--- config.mk ---
export PLATFORM = asap7
export DESIGN_NAME = virtual_pe_pipe_flat
export DESIGN_NICKNAME = d
export VERILOG_FILES = /design/src/rtl/virtual_pe_pipe_if.sv /design/src/rtl/virtual_pe_pipe.sv /design/src/flat_wrapper.sv
export SDC_FILE = /design/constraint.sdc
export NUM_CORES = 1
export LEC_CHECK = 0
export ABC_AREA = 1
export BUFFER_PORTS_ARGS = -buffer_cell BUFx2_ASAP7_75t_R
export CORE_MARGIN = 1.2
export CORE_UTILIZATION = 55
export CORNER = BC
export DETAILED_ROUTE_END_ITERATION = 16
export GPL_TIMING_DRIVEN = 1
export PLACE_DENSITY = 0.81
export REMOVE_ABC_BUFFERS = 1
export SYNTH_ARGS = -nofsm -noshare
export SYNTH_HDL_FRONTEND = slang
export SYNTH_SLANG_ARGS = --single-unit
--- constraint.sdc ---
# times in ps, capacitances in fF
create_clock -name clk -period 650 [get_ports clk]
set_input_delay 97.5 -clock clk [delete_from_list [all_inputs] [get_ports clk]]
set_output_delay 97.5 -clock clk [all_outputs]
set_load 1 [all_outputs]
--- src/rtl/virtual_pe_pipe_if.sv ---
// virtual_pe_pipe_if: handshake bundle between a network node and its virtual PE.
// Input side: NIN joined valid/ready channels, each DW bits wide, packed in in_data.
// Output side: a single valid/ready flit stream.
interface virtual_pe_pipe_if #(
  parameter int DW  = 32,
  parameter int NIN = 2
);
  logic [NIN*DW-1:0] in_data;
  logic [NIN-1:0]    in_valid;
  logic [NIN-1:0]    in_ready;
  logic [DW-1:0]     out_data;
  logic              out_valid;
  logic              out_ready;

  // Network side: drives the input streams and accepts the output stream.
  modport master (
    output in_data, in_valid, out_ready,
    input  in_ready, out_data, out_valid
  );

  // PE side.
  modport slave (
    input  in_data, in_valid, out_ready,
    output in_ready, out_data, out_valid
  );
endinterface

--- src/rtl/virtual_pe_pipe.sv ---
// virtual_pe_pipe: dependency-only PE model. Joins NIN input streams, delays each
// joined token (XOR of the input words) by LAT cycles and drains it through a
// credit-protected output FIFO. Credits are reserved at the join, so the FIFO can
// never overflow and the compute pipeline never has to stall.
// Optional build macro VPE_PERF_EN: enables stall/backpressure counters and the
// start/finish trace lines; without it stall_cnt and bp_cnt are tied to 0.
module virtual_pe_pipe #(
  parameter int DW    = 32,
  parameter int NIN   = 2,
  parameter int LAT   = 4,
  parameter int DEPTH = 8,
  parameter int NPKT  = 10000,
  parameter int X     = 0,
  parameter int Y     = 0
) (
  input  logic                 clk,
  input  logic                 rst,
  virtual_pe_pipe_if.slave     bus,
  output logic [31:0]          in_cnt,
  output logic [31:0]          out_cnt,
  output logic                 busy,
  output logic                 done,
  output logic [31:0]          stall_cnt,
  output logic [31:0]          bp_cnt
);

  localparam int AW  = $clog2(DEPTH);
  localparam int CW  = AW + 1;
  localparam int STG = (LAT > 1) ? LAT - 1 : 1;

  // Catch impossible configurations at elaboration time.
  generate
    if (NIN < 1 || NIN > 4 || LAT < 1 || DEPTH < 2 || (DEPTH & (DEPTH - 1)) != 0 ||
        X < 0 || Y < 0) begin : g_bad_cfg
      $error("virtual_pe_pipe: unsupported parameter set");
    end
  endgenerate

  // ---------------------------------------------------------------- join
  logic [CW-1:0] credit_q, credit_d;
  logic          all_valid, has_credit, join_fire, out_fire;
  logic [DW-1:0] token;

  assign all_valid  = &bus.in_valid;
  assign has_credit = (credit_q != '0);
  // Reset gates the join so nothing is accepted while state is being flushed.
  assign join_fire  = all_valid & has_credit & ~rst;
  assign bus.in_ready = {NIN{join_fire}};

  // Token tag: XOR of all joined input words.
  always_comb begin
    token = '0;
    for (int i = 0; i < NIN; i++) token = token ^ bus.in_data[i*DW +: DW];
  end

  // ---------------------------------------------------------------- compute pipeline
  logic          wr_en;
  logic [DW-1:0] wr_data;

  generate
    if (LAT == 1) begin : g_nopipe
      assign wr_en   = join_fire;
      assign wr_data = token;
    end else begin : g_pipe
      logic [STG-1:0] vld_q;
      logic [DW-1:0]  data_q [STG];

      // Free-running shift register: a token advances one stage every cycle.
      always_ff @(posedge clk) begin
        if (rst) begin
          vld_q <= '0;
        end else begin
          vld_q <= {vld_q[STG-2:0], join_fire};
        end
        data_q[0] <= token;
        for (int s = 1; s < STG; s++) data_q[s] <= data_q[s-1];
      end

      assign wr_en   = vld_q[STG-1];
      assign wr_data = data_q[STG-1];
    end
  endgenerate

  // ---------------------------------------------------------------- output FIFO
  logic [DW-1:0] mem [DEPTH];
  logic [AW-1:0] wr_ptr_q, wr_ptr_d, rd_ptr_q, rd_ptr_d;
  logic [CW-1:0] count_q, count_d;
  logic [DW-1:0] head_q, head_d;
  logic          fifo_nonempty;

  assign fifo_nonempty = (count_q != '0);
  assign out_fire      = fifo_nonempty & bus.out_ready;
  assign bus.out_valid = fifo_nonempty;
  assign bus.out_data  = head_q;

  // Pointer/occupancy update; the head register is reloaded from the next read
  // address, bypassing the write when that address is being written this cycle.
  always_comb begin
    rd_ptr_d = rd_ptr_q + AW'(out_fire);
    wr_ptr_d = wr_ptr_q + AW'(wr_en);
    count_d  = count_q + CW'(wr_en) - CW'(out_fire);
    head_d   = mem[rd_ptr_d];
    if (wr_en && (wr_ptr_q == rd_ptr_d)) head_d = wr_data;
  end

  // FIFO storage: write port only, contents need no reset.
  always_ff @(posedge clk) begin
    if (wr_en) mem[wr_ptr_q] <= wr_data;
  end

  // FIFO control and registered head word.
  always_ff @(posedge clk) begin
    if (rst) begin
      wr_ptr_q <= '0;
      rd_ptr_q <= '0;
      count_q  <= '0;
      head_q   <= '0;
    end else begin
      wr_ptr_q <= wr_ptr_d;
      rd_ptr_q <= rd_ptr_d;
      count_q  <= count_d;
      head_q   <= head_d;
    end
  end

  // ---------------------------------------------------------------- credit and status
  logic [31:0] in_cnt_q, in_cnt_d, out_cnt_q, out_cnt_d;
  logic        done_q, done_d, done_rise;

  assign done_rise = out_fire && (out_cnt_q == 32'(NPKT - 1));

  // Credit: reserved at the join, returned when the flit leaves the FIFO.
  always_comb begin
    credit_d  = credit_q - CW'(join_fire) + CW'(out_fire);
    in_cnt_d  = in_cnt_q + 32'(join_fire);
    out_cnt_d = out_cnt_q + 32'(out_fire);
    done_d    = done_q | done_rise;
  end

  // Credit, token counters and sticky done flag.
  always_ff @(posedge clk) begin
    if (rst) begin
      credit_q  <= CW'(DEPTH);
      in_cnt_q  <= '0;
      out_cnt_q <= '0;
      done_q    <= 1'b0;
    end else begin
      credit_q  <= credit_d;
      in_cnt_q  <= in_cnt_d;
      out_cnt_q <= out_cnt_d;
      done_q    <= done_d;
    end
  end

  assign in_cnt  = in_cnt_q;
  assign out_cnt = out_cnt_q;
  assign done    = done_q;
  assign busy    = (credit_q != CW'(DEPTH));

  // ---------------------------------------------------------------- performance counters
`ifdef VPE_PERF_EN
  logic [31:0] stall_q, bp_q;
  logic        started_q;

  // Stall: join blocked only by missing credit; backpressure: output held.
  always_ff @(posedge clk) begin
    if (rst) begin
      stall_q   <= '0;
      bp_q      <= '0;
      started_q <= 1'b0;
    end else begin
      if (all_valid && !has_credit) stall_q <= stall_q + 32'd1;
      if (fifo_nonempty && !bus.out_ready) bp_q <= bp_q + 32'd1;
      if (join_fire && !started_q) begin
        started_q <= 1'b1;
        $display("node (%0d, %0d) starting computing", X, Y);
      end
      if (done_rise && !done_q) $display("node (%0d, %0d) finished computing", X, Y);
    end
  end

  assign stall_cnt = stall_q;
  assign bp_cnt    = bp_q;
`else
  assign stall_cnt = '0;
  assign bp_cnt    = '0;
`endif

endmodule

--- src/flat_wrapper.sv ---
// flat-port wrapper written by rule: the top's interface ports become plain ports
module virtual_pe_pipe_flat 
#(
  parameter int DW    = 32,
  parameter int NIN   = 2,
  parameter int LAT   = 4,
  parameter int DEPTH = 8,
  parameter int NPKT  = 10000,
  parameter int X     = 0,
  parameter int Y     = 0
)
  (clk, rst, in_cnt, out_cnt, busy, done, stall_cnt, bp_cnt, bus_in_data, bus_in_valid, bus_out_ready, bus_in_ready, bus_out_data, bus_out_valid);
  virtual_pe_pipe_if #(.DW(DW), .NIN(NIN)) bus_i ();
  input  logic clk;
  input  logic rst;
  output logic [31:0] in_cnt;
  output logic [31:0] out_cnt;
  output logic busy;
  output logic done;
  output logic [31:0] stall_cnt;
  output logic [31:0] bp_cnt;
  input wire logic [$bits(bus_i.in_data)-1:0] bus_in_data;
  input wire logic [$bits(bus_i.in_valid)-1:0] bus_in_valid;
  input wire logic [$bits(bus_i.out_ready)-1:0] bus_out_ready;
  output wire logic [$bits(bus_i.in_ready)-1:0] bus_in_ready;
  output wire logic [$bits(bus_i.out_data)-1:0] bus_out_data;
  output wire logic [$bits(bus_i.out_valid)-1:0] bus_out_valid;
  assign bus_i.in_data = bus_in_data;
  assign bus_i.in_valid = bus_in_valid;
  assign bus_i.out_ready = bus_out_ready;
  assign bus_in_ready = bus_i.in_ready;
  assign bus_out_data = bus_i.out_data;
  assign bus_out_valid = bus_i.out_valid;
  virtual_pe_pipe #(.DW(DW), .NIN(NIN), .LAT(LAT), .DEPTH(DEPTH), .NPKT(NPKT), .X(X), .Y(Y)) u_core (.clk(clk), .rst(rst), .bus(bus_i), .in_cnt(in_cnt), .out_cnt(out_cnt), .busy(busy), .done(done), .stall_cnt(stall_cnt), .bp_cnt(bp_cnt));
endmodule
--- asap7_excerpts/config.mk ---
# Some lines of asap7/config.mk
# A value set with ?= is a default, which the design's own settings replace.
export DONT_USE_CELLS          = *x1p*_ASAP7* *xp*_ASAP7*
export DONT_USE_CELLS          += SDF* ICG*
export IO_PLACER_H             ?= M4
export IO_PLACER_V             ?= M5
export MIN_ROUTING_LAYER       ?= M2
export MIN_CLK_ROUTING_LAYER   ?= M4
export MAX_ROUTING_LAYER       ?= M7
--- asap7_excerpts/tech.lef ---
# Some lines of asap7/lef/asap7_tech_1x_201209.lef
LAYER M2
  TYPE ROUTING ;
  DIRECTION HORIZONTAL ;
  WIDTH 0.018 ;
  PITCH 0.045 0.036 ;
END M2
LAYER M3
  TYPE ROUTING ;
  DIRECTION VERTICAL ;
  PITCH 0.036 ;
  WIDTH 0.018 ;
END M3
LAYER M4
  TYPE ROUTING ;
  DIRECTION HORIZONTAL ;
  PITCH 0.048 ;
  WIDTH 0.024 ;
END M4
LAYER M5
  TYPE ROUTING ;
  DIRECTION VERTICAL ;
  PITCH 0.048 ;
  WIDTH 0.024 ;
END M5
LAYER M6
  TYPE ROUTING ;
  DIRECTION HORIZONTAL ;
  PITCH 0.064 ;
  WIDTH 0.032 ;
END M6
LAYER M7
  TYPE ROUTING ;
  DIRECTION VERTICAL ;
  PITCH 0.064 ;
  WIDTH 0.032 ;
  TYPE ROUTING ;
  DIRECTION VERTICAL ;
END M7
# Some lines of asap7/lef/asap7sc7p5t_28_R_1x_220121a.lef
SITE asap7sc7p5t
  CLASS CORE ;
  SIZE 0.054 BY 0.270 ;
END asap7sc7p5t
--- asap7_excerpts/setRC.tcl ---
# Some lines of asap7/setRC.tcl
# kohm/um and fF/um, for estimates until the routed wires are extracted.
set_layer_rc -layer M2 -resistance 4.62311E-02 -capacitance 1.84542E-01
set_layer_rc -layer M3 -resistance 3.63251E-02 -capacitance 1.53955E-01
set_layer_rc -layer M4 -resistance 2.03083E-02 -capacitance 1.89434E-01
set_layer_rc -layer M5 -resistance 1.93005E-02 -capacitance 1.71593E-01
set_layer_rc -layer M6 -resistance 1.18619E-02 -capacitance 1.76146E-01
set_layer_rc -layer M7 -resistance 1.25311E-02 -capacitance 1.47030E-01
set_wire_rc -signal -resistance 3.23151E-02 -capacitance 1.73323E-01
set_wire_rc -clock -resistance 5.13971E-02 -capacitance 1.44549E-01
--- asap7_excerpts/cells.lib ---
/* Excerpt of the cell library that the flow read, with its values unchanged. It holds, for a
   selection of cell families, the type with the most total area after synthesis of the first run.
   It also covers part of the worst setup path after synthesis of the first run. Some of that path's
   arcs have their delay table, with only the index points near the path's slews and loads. The
   other tables are samples, cut to their first index points. Units and nominal conditions, the same
   in each file, are given once. Everything else is left out. */
/* asap7/lib/NLDM/asap7sc7p5t_AO_RVT_FF_nldm_211120.lib.gz */
library (asap7sc7p5t_AO_RVT_FF_nldm_211120) {
  delay_model : table_lookup;
  capacitive_load_unit (1,ff);
  leakage_power_unit : "1pW";
  time_unit : "1ps";
  voltage_unit : "1V";
  nom_temperature : 0;
  nom_voltage : 0.77;
  operating_conditions (PVT_0P77V_0C) {
    process : 1;
    temperature : 0;
    voltage : 0.77;
  }
  lu_table_template (delay_template_7x7_x1) {
    variable_1 : input_net_transition;
    variable_2 : total_output_net_capacitance;
  }
  cell (AO21x1_ASAP7_75t_R) {
    area : 0.08748;
    leakage_power () {
      value : 82.0151;
    }
    pin (Y) {
      direction : output;
      function : "(A1 * A2) + (B)";
    }
    pin (A1) {
      direction : input;
      capacitance : 0.620008;
      rise_capacitance : 0.620008;
      fall_capacitance : 0.611597;
    }
    pin (A2) {
      direction : input;
      capacitance : 0.634173;
      rise_capacitance : 0.634173;
      fall_capacitance : 0.634001;
    }
    pin (B) {
      direction : input;
      capacitance : 0.634463;
      rise_capacitance : 0.626818;
      fall_capacitance : 0.634463;
    }
  }
  cell (AOI21x1_ASAP7_75t_R) {
    area : 0.11664;
    pin (Y) {
      direction : output;
      function : "(!A1 * !B) + (!A2 * !B)";
      timing () {
        related_pin : "A2";
        timing_sense : negative_unate;
        timing_type : combinational;
        cell_rise (delay_template_7x7_x1) {
          index_1 ("10, 20, 40");
          index_2 ("0.36, 0.72, 1.44");
          values ( \
            "7.76555, 8.77546, 10.6628", \
            "9.39493, 10.5845, 12.7651", \
            "11.7534, 13.1869, 15.8286" \
          );
        }
      }
    }
    pin (A1) {
      direction : input;
      capacitance : 1.23979;
      rise_capacitance : 1.22328;
      fall_capacitance : 1.23979;
    }
    pin (A2) {
      direction : input;
      capacitance : 1.08977;
      rise_capacitance : 1.08884;
      fall_capacitance : 1.08977;
    }
    pin (B) {
      direction : input;
      capacitance : 1.24162;
      rise_capacitance : 1.24162;
      fall_capacitance : 1.23913;
    }
  }
}
/* asap7/lib/NLDM/asap7sc7p5t_INVBUF_RVT_FF_nldm_220122.lib.gz */
library (asap7sc7p5t_INVBUF_RVT_FF_nldm_211120) {
  lu_table_template (delay_template_7x7_x1) {
    variable_1 : input_net_transition;
    variable_2 : total_output_net_capacitance;
  }
  cell (BUFx2_ASAP7_75t_R) {
    area : 0.0729;
    pin (Y) {
      direction : output;
      function : "A";
      timing () {
        related_pin : "A";
        timing_sense : positive_unate;
        timing_type : combinational;
        cell_fall (delay_template_7x7_x1) {
          index_1 ("5, 10");
          index_2 ("2.88, 5.76, 11.52");
          values ( \
            "15.6055, 19.421, 26.363", \
            "17.2451, 21.0313, 27.9712" \
          );
        }
      }
    }
    pin (A) {
      direction : input;
      capacitance : 0.577042;
      rise_capacitance : 0.577042;
      fall_capacitance : 0.576706;
    }
  }
  cell (INVx1_ASAP7_75t_R) {
    area : 0.04374;
    pin (Y) {
      direction : output;
      function : "!A";
      timing () {
        related_pin : "A";
        timing_sense : negative_unate;
        timing_type : combinational;
        cell_rise (delay_template_7x7_x1) {
          index_1 ("10, 20, 40");
          index_2 ("0.72, 1.44, 2.88");
          values ( \
            "6.61307, 8.77241, 12.5882", \
            "8.68634, 11.5546, 16.0743", \
            "11.5826, 15.3862, 21.4407" \
          );
        }
      }
    }
    pin (A) {
      direction : input;
      capacitance : 0.683716;
      rise_capacitance : 0.683678;
      fall_capacitance : 0.683716;
    }
  }
}
/* asap7/lib/NLDM/asap7sc7p5t_SIMPLE_RVT_FF_nldm_211120.lib.gz */
library (asap7sc7p5t_SIMPLE_RVT_FF_nldm_250407) {
  lu_table_template (delay_template_7x7) {
    variable_1 : input_net_transition;
    variable_2 : total_output_net_capacitance;
  }
  power_lut_template (power_template_7x7) {
    variable_1 : input_transition_time;
    variable_2 : total_output_net_capacitance;
  }
  cell (AND3x1_ASAP7_75t_R) {
    area : 0.08748;
    pin (Y) {
      direction : output;
      function : "(A * B * C)";
      timing () {
        related_pin : "A";
        timing_sense : positive_unate;
        timing_type : combinational;
        cell_rise (delay_template_7x7) {
          index_1 ("10, 20");
          index_2 ("1.44, 2.88, 5.76");
          values ( \
            "19.9042, 24.3472, 32.3537", \
            "22.4517, 26.9087, 34.9106" \
          );
        }
      }
      timing () {
        related_pin : "C";
        timing_sense : positive_unate;
        timing_type : combinational;
        cell_rise (delay_template_7x7) {
          index_1 ("20, 40");
          index_2 ("2.88, 5.76");
          values ( \
            "26.0782, 34.0846", \
            "27.9541, 36.0842" \
          );
        }
      }
    }
    pin (A) {
      direction : input;
      capacitance : 0.653322;
      rise_capacitance : 0.652422;
      fall_capacitance : 0.653322;
    }
    pin (B) {
      direction : input;
      capacitance : 0.612447;
      rise_capacitance : 0.612447;
      fall_capacitance : 0.601276;
    }
    pin (C) {
      direction : input;
      capacitance : 0.645417;
      rise_capacitance : 0.645417;
      fall_capacitance : 0.633478;
    }
  }
  cell (NAND2x1_ASAP7_75t_R) {
    area : 0.08748;
    cell_leakage_power : 73.0228;
    leakage_power () {
      value : 73.0228;
    }
    pin (Y) {
      direction : output;
      function : "(!A) + (!B)";
      timing () {
        related_pin : "B";
        timing_sense : negative_unate;
        timing_type : combinational;
        cell_fall (delay_template_7x7) {
          index_1 ("20, 40");
          index_2 ("2.88, 5.76, 11.52, 23.04");
          values ( \
            "13.8238, 19.9753, 31.6101, 54.7895", \
            "17.3905, 25.3686, 37.7962, 60.9974" \
          );
        }
      }
    }
    pin (A) {
      direction : input;
      capacitance : 1.07898;
      rise_capacitance : 1.07898;
      fall_capacitance : 1.04531;
    }
    pin (B) {
      direction : input;
      capacitance : 1.08055;
      rise_capacitance : 1.07894;
      fall_capacitance : 1.08055;
    }
  }
  cell (NOR2x1_ASAP7_75t_R) {
    area : 0.08748;
    cell_leakage_power : 45.8729;
    leakage_power () {
      value : 45.8729;
    }
    pin (Y) {
      direction : output;
      function : "(!A * !B)";
      timing () {
        related_pin : "B";
        timing_sense : negative_unate;
        timing_type : combinational;
        cell_rise (delay_template_7x7) {
          index_1 ("20, 40");
          index_2 ("0.72, 1.44, 2.88, 5.76");
          values ( \
            "9.11875, 11.9025, 16.3684, 23.8618", \
            "11.4874, 15.1058, 20.9371, 30.0901" \
          );
        }
      }
      internal_power () {
        related_pin : "B";
        rise_power (power_template_7x7) {
          index_1 ("5, 10");
          index_2 ("0.72, 1.44, 2.88");
          values ( \
            "0.582777, 0.596245, 0.607077", \
            "0.567803, 0.578972, 0.593691" \
          );
        }
      }
    }
    pin (A) {
      direction : input;
      capacitance : 1.08944;
      rise_capacitance : 1.05275;
      fall_capacitance : 1.08944;
    }
    pin (B) {
      direction : input;
      capacitance : 1.10419;
      rise_capacitance : 1.10419;
      fall_capacitance : 1.10223;
    }
  }
}
/* asap7/lib/NLDM/asap7sc7p5t_SEQ_RVT_FF_nldm_220123.lib */
library (asap7sc7p5t_SEQ_RVT_FF_nldm_220123) {
  power_lut_template (passive_power_template_7x1) {
    variable_1 : input_transition_time;
  }
  cell (DFFHQNx1_ASAP7_75t_R) {
    area : 0.2916;
    leakage_power () {
      value : 150.698;
    }
    pin (QN) {
      direction : output;
      function : "IQN";
    }
    pin (CLK) {
      direction : input;
      capacitance : 0.52201;
      rise_capacitance : 0.517449;
      fall_capacitance : 0.52201;
      internal_power () {
        when : "(!D * !QN)";
        fall_power (passive_power_template_7x1) {
          index_1 ("5, 10, 20");
          values ( \
            "0.729938, 0.724046, 0.718802" \
          );
        }
      }
    }
    pin (D) {
      direction : input;
      capacitance : 0.62135;
      rise_capacitance : 0.62135;
      fall_capacitance : 0.619256;
    }
    ff (IQN,IQNN) {
      clocked_on : "CLK";
      next_state : "!D";
    }
  }
}
The excerpt's cells in the synthesized netlist of the first run
{"lib_cell": "DFFHQNx1", "n": 466, "total_area_um2": 135.886}
{"lib_cell": "NOR2x1", "n": 445, "total_area_um2": 38.929}
{"lib_cell": "NAND2x1", "n": 255, "total_area_um2": 22.307}
{"lib_cell": "AO21x1", "n": 202, "total_area_um2": 17.671}
{"lib_cell": "INVx1", "n": 359, "total_area_um2": 15.703}
{"lib_cell": "AOI21x1", "n": 122, "total_area_um2": 14.230}
{"lib_cell": "BUFx2", "n": 176, "total_area_um2": 12.830}
{"lib_cell": "AND3x1", "n": 68, "total_area_um2": 5.949}
{"lib_cell": "other types (24)", "n": 463, "total_area_um2": 54.865}
{"lib_cell": "total", "n": 2556, "total_area_um2": 318.369}

Worst setup path after synthesis of the first run, arc by arc
OpenSTA, ideal clock, no wires.
{"block": "synth_launch", "path_kind": "input to register", "input_arrival_ps": 97.5}
{"lib_cell": "BUFx2", "pins": "A -> Y", "edges": "fall -> fall", "in_slew_ps": 0.0, "fanout": 5, "load_fF": 2.99, "arc_delay_ps": 14.1, "out_arrival_ps": 111.6}
{"lib_cell": "INVx1", "pins": "A -> Y", "edges": "fall -> rise", "in_slew_ps": 10.7, "fanout": 2, "load_fF": 1.23, "arc_delay_ps": 8.3, "out_arrival_ps": 119.9}
{"lib_cell": "AND3x1", "pins": "A -> Y", "edges": "rise -> rise", "in_slew_ps": 10.4, "fanout": 6, "load_fF": 4.18, "arc_delay_ps": 28.1, "out_arrival_ps": 148.0}
{"lib_cell": "AND3x1", "pins": "C -> Y", "edges": "rise -> rise", "in_slew_ps": 28.8, "fanout": 6, "load_fF": 4.65, "arc_delay_ps": 31.8, "out_arrival_ps": 179.8}
{"lib_cell": "NAND2x1", "pins": "B -> Y", "edges": "rise -> fall", "in_slew_ps": 31.8, "fanout": 7, "load_fF": 5.87, "arc_delay_ps": 23.4, "out_arrival_ps": 203.2}
{"lib_cell": "NOR2x1", "pins": "B -> Y", "edges": "fall -> rise", "in_slew_ps": 33.2, "fanout": 3, "load_fF": 2.84, "arc_delay_ps": 19.2, "out_arrival_ps": 222.5}
{"lib_cell": "NAND2x1", "pins": "B -> Y", "edges": "rise -> fall", "in_slew_ps": 25.6, "fanout": 4, "load_fF": 3.84, "arc_delay_ps": 17.0, "out_arrival_ps": 239.5}
{"lib_cell": "INVx1", "pins": "A -> Y", "edges": "fall -> rise", "in_slew_ps": 23.5, "fanout": 2, "load_fF": 2.83, "arc_delay_ps": 16.9, "out_arrival_ps": 256.4}
{"lib_cell": "NAND3x1", "pins": "A -> Y", "edges": "rise -> fall", "in_slew_ps": 22.0, "fanout": 1, "load_fF": 1.09, "arc_delay_ps": 9.1, "out_arrival_ps": 265.5}
{"lib_cell": "AOI21x1", "pins": "A2 -> Y", "edges": "fall -> rise", "in_slew_ps": 13.3, "fanout": 1, "load_fF": 0.62, "arc_delay_ps": 9.1, "out_arrival_ps": 274.6}
{"block": "synth_path_end", "arrival_time_ps": 274.6, "required_ps": 636.1, "slack_ps": 361.5}

==> results of run 1 <==
worst max-delay path: stages, from the launching register on:
cell                  delay [ps]
DFFHQNx1_ASAP7_75t_R          51
NAND2x1_ASAP7_75t_R           15
OAI21x1_ASAP7_75t_R           33
XNOR2x2_ASAP7_75t_R           82
NAND2x1_ASAP7_75t_R           14
NAND2x1_ASAP7_75t_R           19
NOR2x2_ASAP7_75t_R            38
NAND2x2_ASAP7_75t_R           44
BUFx3_ASAP7_75t_R             47
OAI21x1_ASAP7_75t_R           14
NOR2x1_ASAP7_75t_R            11
area by class of cell:
class | instances | area, µm² | area share
tap | 176 | 5.13 | 0.0152
sequential | 466 | 136 | 0.402
timing repair buffer | 182 | 13.7 | 0.0405
clock buffer | 35 | 10.2 | 0.0301
multi-input combinational | 1537 | 153 | 0.452
tie | 64 | 2.80 | 0.00829
clock inverter | 7 | 1.44 | 0.00427
inverter | 361 | 15.9 | 0.0470
logic make-up (layout without fill, tap and decap cells):
| group | after synthesis | count (layout) | synth area share |
|---|---|---|---|
| AOI/OAI and AO/OA | 592 | 592 | 0.197 |
| xor gates and xnor gates | 51 | 51 | 0.0257 |
| adders and majority gates | 2 | 2 | 0.00128 |
| buffers and inverters | 552 | 585 | 0.0948 |
| DFF | 466 | 466 | 0.427 |
| other | 1 | 64 | 0.000137 |
| and+or+nand+nor | 892 | 892 | 0.254 |
power groups by stage:
stage / logic (mW) / clock network [mW] / registers (mW)
6_report: 1.34 / 0.843 / 1.32
5_1_grt: 1.41 / 0.882 / 1.32
4_1_cts: 1.34 / 0.851 / 1.32
3_5_place_dp: 1.34 / 0 / 1.36
3_3_place_gp: 1.32 / 0 / 1.36
2_1_floorplan: 1.53 / 0 / 1.35
cell usage in the layout (no fill, tap or decap), types with 2 or more instances in the layout:
| master | count |
|---|---|
| DFFHQNx1_ASAP7_75t_R | 466 |
| NOR2x1_ASAP7_75t_R | 442 |
| INVx1_ASAP7_75t_R | 358 |
| NAND2x1_ASAP7_75t_R | 250 |
| AO21x1_ASAP7_75t_R | 202 |
| BUFx2_ASAP7_75t_R | 171 |
| OAI21x1_ASAP7_75t_R | 148 |
| AOI21x1_ASAP7_75t_R | 122 |
| OA21x2_ASAP7_75t_R | 100 |
| AND3x1_ASAP7_75t_R | 66 |
| TIELOx1_ASAP7_75t_R | 64 |
| XOR2x2_ASAP7_75t_R | 47 |
| AND2x2_ASAP7_75t_R | 41 |
| OR4x1_ASAP7_75t_R | 22 |
| BUFx16f_ASAP7_75t_R | 22 |
| AND4x1_ASAP7_75t_R | 19 |
| AOI211x1_ASAP7_75t_R | 18 |
| NOR2x2_ASAP7_75t_R | 16 |
| NAND3x1_ASAP7_75t_R | 14 |
| BUFx3_ASAP7_75t_R | 9 |
| NAND2x2_ASAP7_75t_R | 8 |
| OR2x2_ASAP7_75t_R | 4 |
| XNOR2x2_ASAP7_75t_R | 4 |
| BUFx24_ASAP7_75t_R | 4 |
| BUFx6f_ASAP7_75t_R | 4 |
| AND5x1_ASAP7_75t_R | 3 |
| INVx3_ASAP7_75t_R | 3 |
| BUFx8_ASAP7_75t_R | 3 |
| OR3x1_ASAP7_75t_R | 2 |
| AND3x2_ASAP7_75t_R | 2 |
| OR5x1_ASAP7_75t_R | 2 |
| FAx1_ASAP7_75t_R | 2 |
| BUFx12_ASAP7_75t_R | 2 |
| CKINVDCx5p33_ASAP7_75t_R | 2 |
| INVx5_ASAP7_75t_R | 2 |
| BUFx4f_ASAP7_75t_R | 2 |
metrics by stage:
step | hold WS, ps | total power [mW] | cells | util | setup slack [ps]
6_report | 23.9 | 3.51 | 2828 | 0.593 | 244
5_1_grt | 26.4 | 3.62 | 2828 | 0.593 | 230
2_1_floorplan | 28.2 | 2.87 | 2428 | - | 84.2
3_3_place_gp | 28.4 | 2.68 | 2786 | 0.572 | 220
3_5_place_dp | 28.4 | 2.69 | 2786 | 0.572 | 215
4_1_cts | 22.3 | 3.51 | 2828 | 0.593 | 249
flip-flops by register name (all words and copies together), names as in the netlist:
signal	cells
u_core.mem	256
u_core.g_pipe.data_q	96
u_core.bus.out_data	32
u_core.in_cnt	32
u_core.out_cnt	32
u_core.count_q	4
u_core.credit_q	4
u_core.g_pipe.vld_q	3
u_core.rd_ptr_q	3
u_core.wr_ptr_q	3
u_core.done	1
metal layers:
metal / global-route usage / up-vias / wire (µm)
M4: 0.0250 / 153 / 617
M1: - / 8016 / -
M5: 0.0155 / 0 / 138
M3: 0.201 / 1104 / 2760
M7: 0 / - / 0
M2: 0.233 / 10700 / 2210
M6: 0 / 0 / 0
how the worst max path moves through the flow:
stage	start	to	slack [ps]	cells after the start
after floorplan	bus_out_ready	u_core.bus.out_data[11]	84	9
after global placement	bus_out_ready	u_core.bus.out_data[6]	220	10
after detailed placement	bus_out_ready	u_core.bus.out_data[6]	215	10
after CTS	u_core.count_q[2]	u_core.bus.out_data[16]	249	10
after global routing	u_core.count_q[2]	u_core.bus.out_data[7]	230	10
final	u_core.count_q[2]	u_core.bus.out_data[16]	244	10
==> results.toml, run 1 <==
[yosys]
yosysMostFrequentCell = "DFFHQNx1_ASAP7_75t_R"
netlist_top_cells_count = "466 x DFFHQNx1_ASAP7_75t_R, 445 x NOR2x1_ASAP7_75t_R, 359 x INVx1_ASAP7_75t_R, 255 x NAND2x1_ASAP7_75t_R, 202 x AO21x1_ASAP7_75t_R"
avgSynthCellArea_um2 = 0.125
synth_area_um2 = 318
netlist_top_cells_area = "DFFHQNx1_ASAP7_75t_R 43%, NOR2x1_ASAP7_75t_R 12%, NAND2x1_ASAP7_75t_R 7.0%, AO21x1_ASAP7_75t_R 5.6%, OAI21x1_ASAP7_75t_R 5.4%"
synth_area_leader_cell = "DFFHQNx1_ASAP7_75t_R"
ys_async_sr_fraction = 0
post-synth-top-area-fraction = 0.427
yosys_warnings = 2
yosys.cell_types.count = 32
synthCells = 2556
synth-seq-cells = 466
yosysSeqAreaShare = 0.427
yosys_most_used_dff = "DFFHQNx1_ASAP7_75t_R"

[placement]
post_dp_cell_area_um2 = 326
io_buffers = 169
place_hpwl_um = 3730
routabilityCongestion = 0.543

[finish]
layout.cell_area.non_filler_um2 = 338
diodes = 0
areaGrowthSynthToFinish_pct = 6.09
net_total_in_the_final_layout = 2708
post_route_cells_drive_above_1_share = 0.170
fill_cells = 2774

[timing]
setup-violations-final = 0
timing.setup.tns_ps = 0
fin_crit_share = 0.625
number_of_max_slew_violations_in_the_final_report = 0
finalHoldViolations = 0
actual_slew_at_the_worst_max_slew_pin_ps = 266
period_minus_slack_ps = 406
rsz0062_at_grt = "no"
fmax_ghz = 2.46
worst_slew_margin_rel = 0.168
clock-skew-final_ps = 8.83

[power]
clkPwrFrac = 0.241
power.share.switching = 0.365
power.switching_mw = 1.28
p_leak_nw = 207
power.share.combinational = 0.383
vdd_ir_drop_max_mv = 4.61
power.share.sequential = 0.376
p_per_area_nw_per_um2 = 10400
cellInternalPower_mw = 2.23

[worst_setup_path]
cp_data_required_time_ps = 711
critical_path.reg2reg.endpoint = "u_core.bus.out_data[16]"
setup.worst_path.start_class = "flip-flop"
setup.worst_path.end_class = "flip-flop"
crit_type = "reg2reg"
worstReg2RegStart = "u_core.count_q[2]"
r2r_setup_slack_ps = 244
worst_reg_to_reg_cells = 10
critPathMaxFanout = 34
crit_arrival_ps = 467

[clock_tree]
tritoncts.num_buffers = 25
clkTransAtPathRegs_ps = 15
cts_repair_resize_count = 0
clkSinkCount = 466
holdBufCountCts = 0
cts_setup_buffers = 0
cts_buffer_depth = 3
worst_skew_pair.late_latency_ps = 75
clock-root-buffer = "BUFx8_ASAP7_75t_R"
tritoncts = "done"
cts_htree_levels = 1

[flow_run]
max_cap_violations = 0

[drt]
routedWlPerCell_um = 2.03
vias_per_cell = 7.07
drc = 0
finalWirelength_um = 5730
drt.antenna.violating_nets = 0
vias = 20000
drt_pass1_iterations = 4
first_iter_violations = 373

[grt]
via_count_of_the_first_global_routing_pass = 19100
grt-ovfl-total = 0
grt_usage = 0.0978
grt_first_pass_wirelength_um = 9260
pin_count_of_the_biggest_net_entering_global_routing = 79

[worst_hold_path]
worstHoldStart = "u_core.g_pipe.data_q[0][14]"
holdCritPathClass = "reg2reg"
worst_hold_path.num_cells = 1
hold_path_end = "u_core.g_pipe.data_q[0][46]"

[floorplanning]
core_region_area_um2 = 570
floorplan.rows = 88
fp.dieArea_um2 = 700
initial_utilization = 0.559
die_ht_um = 26.5
fp.dieW_um = 26.5
io_pins = 234

[outcome]
run_status = "complete, no violations"
Note: power is estimated with default switching activity, not from simulation.
==> inputs of run 2 (changes only) <==
Clock period 650 ps to 418 ps, I/O delays scaled along.
==> run 2 against run 1 <==
- die area unchanged
- sequential power increased by 55%
- largest cell class unchanged
- via count increased by 1.8%
- first-iteration DRC count decreased by 4.8%
==> results.toml, run 2 (synthesis gave the netlist of run 1 again) <==
[outcome]
run_status = "complete, no violations"

[clock_tree]
clock-root-buffer = "BUFx8_ASAP7_75t_R"
tritoncts = "done"
holdBufCountCts = 24
tritoncts.num_buffers = 25
clkTransAtPathRegs_ps = 16
cts_repair_resize_count = 0
cts_setup_buffers = 0
cts_htree_levels = 1
clkSinkCount = 466
cts_buffer_depth = 3
worst_skew_pair.late_latency_ps = 77

[floorplanning]
fp.dieW_um = 26.5
floorplan.rows = 88
io_pins = 234
die_ht_um = 26.5
fp.dieArea_um2 = 700
core_region_area_um2 = 570
initial_utilization = 0.559

[drt]
drc = 0
drt.antenna.violating_nets = 0
finalWirelength_um = 5890
routedLengthm2_um = 2280
m4_wirelength_um = 611
routedWlPerCell_um = 2.04
vias = 20300
vias_per_cell = 7.06
dr_wl_m3_um = 2830
drt_pass1_iterations = 5
first_iter_violations = 355

[grt]
via_count_of_the_first_global_routing_pass = 19600
grt_usage = 0.0998
grt-ovfl-total = 0
grt_first_pass_wirelength_um = 9460
pin_count_of_the_biggest_net_entering_global_routing = 79

[worst_setup_path]
crit_arrival_ps = 401
cell_at_the_slowest_stage_of_the_critical_path = "DFFHQNx1_ASAP7_75t_R"
cp_data_required_time_ps = 479
setup.worst_path.end_class = "flip-flop"
setup.worst_path.start_class = "flip-flop"
critical_path.cell_chain = "NAND2x1, OAI21x1, NOR2x1, NAND2x2, NAND2x2, BUFx6f, AOI21x1, OAI21x1, NAND2x1, NOR2x2, NOR2x1"
r2r_setup_slack_ps = 79
critical_path.reg2reg.endpoint = "u_core.bus.out_data[24]"
worstReg2RegStart = "u_core.count_q[2]"
worst_reg_to_reg_cells = 11
worst_path_largest_cell_delay_ps = 52
crit_type = "reg2reg"
critPathLaunch = "u_core.count_q[2]"
critical_path.n_buffers_inverters = 1
critPathMaxFanout = 26
timing.critical_path.max_delay_family = "simple AND/OR/NAND/NOR gates"

[timing]
actual_slew_at_the_worst_max_slew_pin_ps = 215
period_minus_slack_ps = 339
clock-skew-final_ps = 10.3
timing.setup.tns_ps = 0
finalHoldViolations = 0
setup-violations-final = 0
fin_crit_share = 0.812
number_of_max_slew_violations_in_the_final_report = 0
worst_case_setup_margin_in_the_final_layout_ps = 78.7
worst_slew_margin_rel = 0.327
fmax_ghz = 2.95
rsz0062_at_grt = "no"

[placement]
number_of_cells_in_the_design_after_placement = 2804
io_buffers = 169
place_hpwl_um = 3930
routabilityCongestion = 0.558
post_dp_cell_area_um2 = 328
placement_stage_worst_setup_slack_ps = 85.1

[power]
p_leak_nw = 211
p_total_mw = 5.42
vdd_ir_drop_max_mv = 10.5
p_per_area_nw_per_um2 = 15900

[finish]
mostFrequentLayoutCell = "DFFHQNx1_ASAP7_75t_R"
areaGrowthSynthToFinish_pct = 7.24
diodes = 0
max_reg_flops = 256
fin_cells = 2881
mostFrequentLayoutCells = "466 x DFFHQNx1_ASAP7_75t_R, 442 x NOR2x1_ASAP7_75t_R, 358 x INVx1_ASAP7_75t_R"
net_total_in_the_final_layout = 2757
top_registers = "u_core.mem x256, u_core.g_pipe.data_q x96"
layout.cell_area.non_filler_um2 = 341
largest_register = "u_core.mem"
post_route_cells_drive_above_1_share = 0.186

[flow_run]
max_cap_violations = 0

[worst_hold_path]
worstHoldStart = "bus_in_data[2]"
hold_path_end = "u_core.g_pipe.data_q[0][2]"
holdCritPathClass = "in2reg"
worst_hold_path.num_cells = 2
## run 2: worst max path at each step
stage	depth (start not counted)	to	slack, ps
2_1_floorplan	10	u_core.bus.out_data[11]	-122
3_3_place_gp	10	u_core.bus.out_data[28]	91
3_5_place_dp	10	u_core.bus.out_data[20]	85
4_1_cts	10	u_core.bus.out_data[11]	89
5_1_grt	10	u_core.bus.out_data[17]	70
6_report	11	u_core.bus.out_data[24]	79
## run 2: cell type report
| type | count | area [µm²] |
|---|---|---|
| Fill cell | 2908 | 228 |
| Multi-Input combinational cell | 1537 | 153 |
| Clock inverter | 6 | 0.919 |
| Timing Repair Buffer | 231 | 18.1 |
| Inverter | 361 | 15.9 |
| Tie cell | 64 | 2.80 |
| Sequential cell | 466 | 136 |
| Tap cell | 176 | 5.13 |
| Clock buffer | 40 | 9.94 |
## run 2: worst register-to-register path, stage delays in order, from the launching register on
cell,delay (ps)
DFFHQNx1_ASAP7_75t_R,52
NAND2x1_ASAP7_75t_R,15
OAI21x1_ASAP7_75t_R,35
NOR2x1_ASAP7_75t_R,22
NAND2x2_ASAP7_75t_R,21
NAND2x2_ASAP7_75t_R,33
BUFx6f_ASAP7_75t_R,52
AOI21x1_ASAP7_75t_R,52
OAI21x1_ASAP7_75t_R,10
NAND2x1_ASAP7_75t_R,18
NOR2x2_ASAP7_75t_R,9
NOR2x1_ASAP7_75t_R,9
## run 2: per-stage QoR
stage | hold slack [ps] | util
floorplan | 28.2 | -
global placement | 28.3 | 0.576
detailed placement | 28.4 | 0.576
CTS | 0.292 | 0.598
global route | 0.0251 | 0.599
finish | 3.00 | 0.599
## run 2: layer usage
metal,track usage,up-vias,part of all wire
M5,0.0174,0,0.029
M4,0.0253,173,0.10
M7,0,-,0
M1,-,8118,-
M6,0,0,0
M3,0.207,1169,0.48
M2,0.235,10900,0.39
## run 2: where the power goes
group          total [mW]  internal (mW)  switching, mW
combinational        2.09          0.791           1.30
sequential           2.05           1.95          0.104
clock                1.28          0.674          0.604
==> inputs of run 3 (changes only) <==
Clock period 418 ps to 353 ps, I/O delays scaled along.
==> run 3 against run 2 <==
- combinational power grew 18%
- register-to-register slack lost 40 ps
- die area is the same
- critical endpoint is now u_core.bus.out_data[27]
- highest routed layer unchanged
==> results.toml, run 3 (synthesis gave the netlist of run 1 again) <==
[flow_run]
max_cap_violations = 0

[drt]
vias = 20500
routedWlPerCell_um = 2.04
vias_per_cell = 6.99
drt.antenna.violating_nets = 0
drt_pass1_iterations = 4
drc = 0
first_iter_violations = 297
finalWirelength_um = 5960

[worst_setup_path]
critical_path.reg2reg.endpoint = "u_core.bus.out_data[27]"
setup.worst_path.start_class = "flip-flop"
critical_path_cell_count = 10
setup.worst_path.end_class = "flip-flop"
timing.critical_path.max_delay_family = "simple AND/OR/NAND/NOR gates"
critical_path.n_buffers_inverters = 1
critPathMaxFanout = 38
crit_arrival_ps = 374
worst_path_most_repeated_cell = "NAND2x1_ASAP7_75t_R"
worst_path_largest_cell_delay_ps = 64
cp_data_required_time_ps = 413
crit_type = "reg2reg"
cell_at_the_slowest_stage_of_the_critical_path = "XOR2x2_ASAP7_75t_R"
r2r_setup_slack_ps = 39
worstReg2RegStart = "u_core.count_q[2]"
worst_reg_to_reg_cells = 10
critical_path.cell_chain = "NAND2x1, OAI21x1, XOR2x2, BUFx6f, NAND2x1, AOI21x1, OAI21x1, NAND2x1, NOR2x2, NOR2x1"

[finish]
mostFrequentLayoutCell = "DFFHQNx1_ASAP7_75t_R"
top_registers = "u_core.mem x256, u_core.g_pipe.data_q x96"
finalCoreUtilization = 0.609
post_route_cells_drive_above_1_share = 0.201
largest_register = "u_core.mem"
areaGrowthSynthToFinish_pct = 8.88
mostFrequentLayoutCells = "466 x DFFHQNx1_ASAP7_75t_R, 442 x NOR2x1_ASAP7_75t_R, 358 x INVx1_ASAP7_75t_R"
max_reg_flops = 256
net_total_in_the_final_layout = 2806
fill_cells = 2770
diodes = 0

[clock_tree]
cts_buffer_depth = 3
cts_setup_buffers = 0
clkTransAtPathRegs_ps = 19
clkSinkCount = 466
tritoncts.num_buffers = 25
tritoncts = "done"
cts_htree_levels = 1
clock-root-buffer = "BUFx8_ASAP7_75t_R"
worst_skew_pair.late_latency_ps = 73
cts_repair_resize_count = 0

[power]
vdd_ir_drop_max_mv = 11.0
p_per_area_nw_per_um2 = 18600
p_total_mw = 6.44
p_leak_nw = 215

[worst_hold_path]
hold_path_end = "u_core.g_pipe.data_q[0][24]"
holdCritPathClass = "in2reg"
worst_hold_path.num_cells = 3
worstHoldStart = "bus_in_data[56]"

[timing]
timing.setup.tns_ps = 0
rsz0062_at_grt = "no"
period_minus_slack_ps = 314
hold_slack_ps = 5.27
fmax_ghz = 3.18
actual_slew_at_the_worst_max_slew_pin_ps = 190
worst_slew_margin_rel = 0.408
fin_crit_share = 0.889
worst_case_setup_margin_in_the_final_layout_ps = 39.0
number_of_max_slew_violations_in_the_final_report = 0
finalHoldViolations = 0
clock-skew-final_ps = 7.70
setup-violations-final = 0

[outcome]
run_status = "complete, no violations"

[floorplanning]
fp.dieW_um = 26.5
core_region_area_um2 = 570
initial_utilization = 0.559
fp.dieArea_um2 = 700
die_ht_um = 26.5
floorplan.rows = 88
io_pins = 234

[grt]
grt-ovfl-total = 0
pin_count_of_the_biggest_net_entering_global_routing = 74
grt_first_pass_wirelength_um = 9540
via_count_of_the_first_global_routing_pass = 19500
grt_usage = 0.101

[placement]
io_buffers = 169
placement_stage_worst_setup_slack_ps = 55.0
routabilityCongestion = 0.547
place_hpwl_um = 4040
==> run 3: worst min-delay path: stages <==
cell	delay, ps
BUFx2_ASAP7_75t_R	11
XOR2x2_ASAP7_75t_R	17
BUFx2_ASAP7_75t_R	12
==> run 3: cell type report <==
| type | instances | area [µm²] | share of cell area |
|---|---|---|---|
| sequential | 466 | 136 | 0.392 |
| clock inverter | 9 | 1.60 | 0.00463 |
| tap | 176 | 5.13 | 0.0148 |
| inverter | 361 | 15.9 | 0.0458 |
| multi-input combinational | 1537 | 153 | 0.441 |
| clock buffer | 36 | 9.97 | 0.0288 |
| tie | 64 | 2.80 | 0.00808 |
| timing repair buffer | 280 | 22.6 | 0.0653 |
==> run 3: metal layers <==
| metal | up-vias | global-route usage | share of wire | wire, µm |
|---|---|---|---|---|
| M7 | - | 0 | 0 | 0 |
| M6 | 0 | 0 | 0 | 0 |
| M5 | 0 | 0.0178 | 0.029 | 171 |
| M4 | 165 | 0.0215 | 0.095 | 565 |
| M3 | 1068 | 0.215 | 0.49 | 2950 |
| M2 | 11000 | 0.236 | 0.38 | 2280 |
| M1 | 8215 | - | - | - |
==> run 3: report_power, final <==
group | internal (mW) | switching (mW)
registers | 2.31 | 0.124
clock network | 0.819 | 0.728
logic | 0.917 | 1.54
total | 4.04 | 2.39
==> run 3: repair_timing <==
action | in CTS | in global routing
endpoints found under the setup margin | 0 | 0
hold buffers | 70 | 0
hold endpoints to repair | 32 | 0
==> run 3: per-stage QoR <==
stage	std cells	cell area, µm²
2_1_floorplan	2428	307
3_3_place_gp	2814	330
3_5_place_dp	2814	330
4_1_cts	2929	347
5_1_grt	2929	347
6_report	2929	347
==> run 3: worst max path at each step <==
stage                     slack [ps]              start                       to
final                             39  u_core.count_q[2]  u_core.bus.out_data[27]
after global placement            60  u_core.count_q[2]  u_core.bus.out_data[11]
after global routing              33  u_core.count_q[2]  u_core.bus.out_data[19]
after floorplan                 -187  u_core.count_q[2]  u_core.bus.out_data[11]
after detailed placement          55  u_core.count_q[2]  u_core.bus.out_data[27]
after CTS                         50  u_core.count_q[2]  u_core.bus.out_data[11]
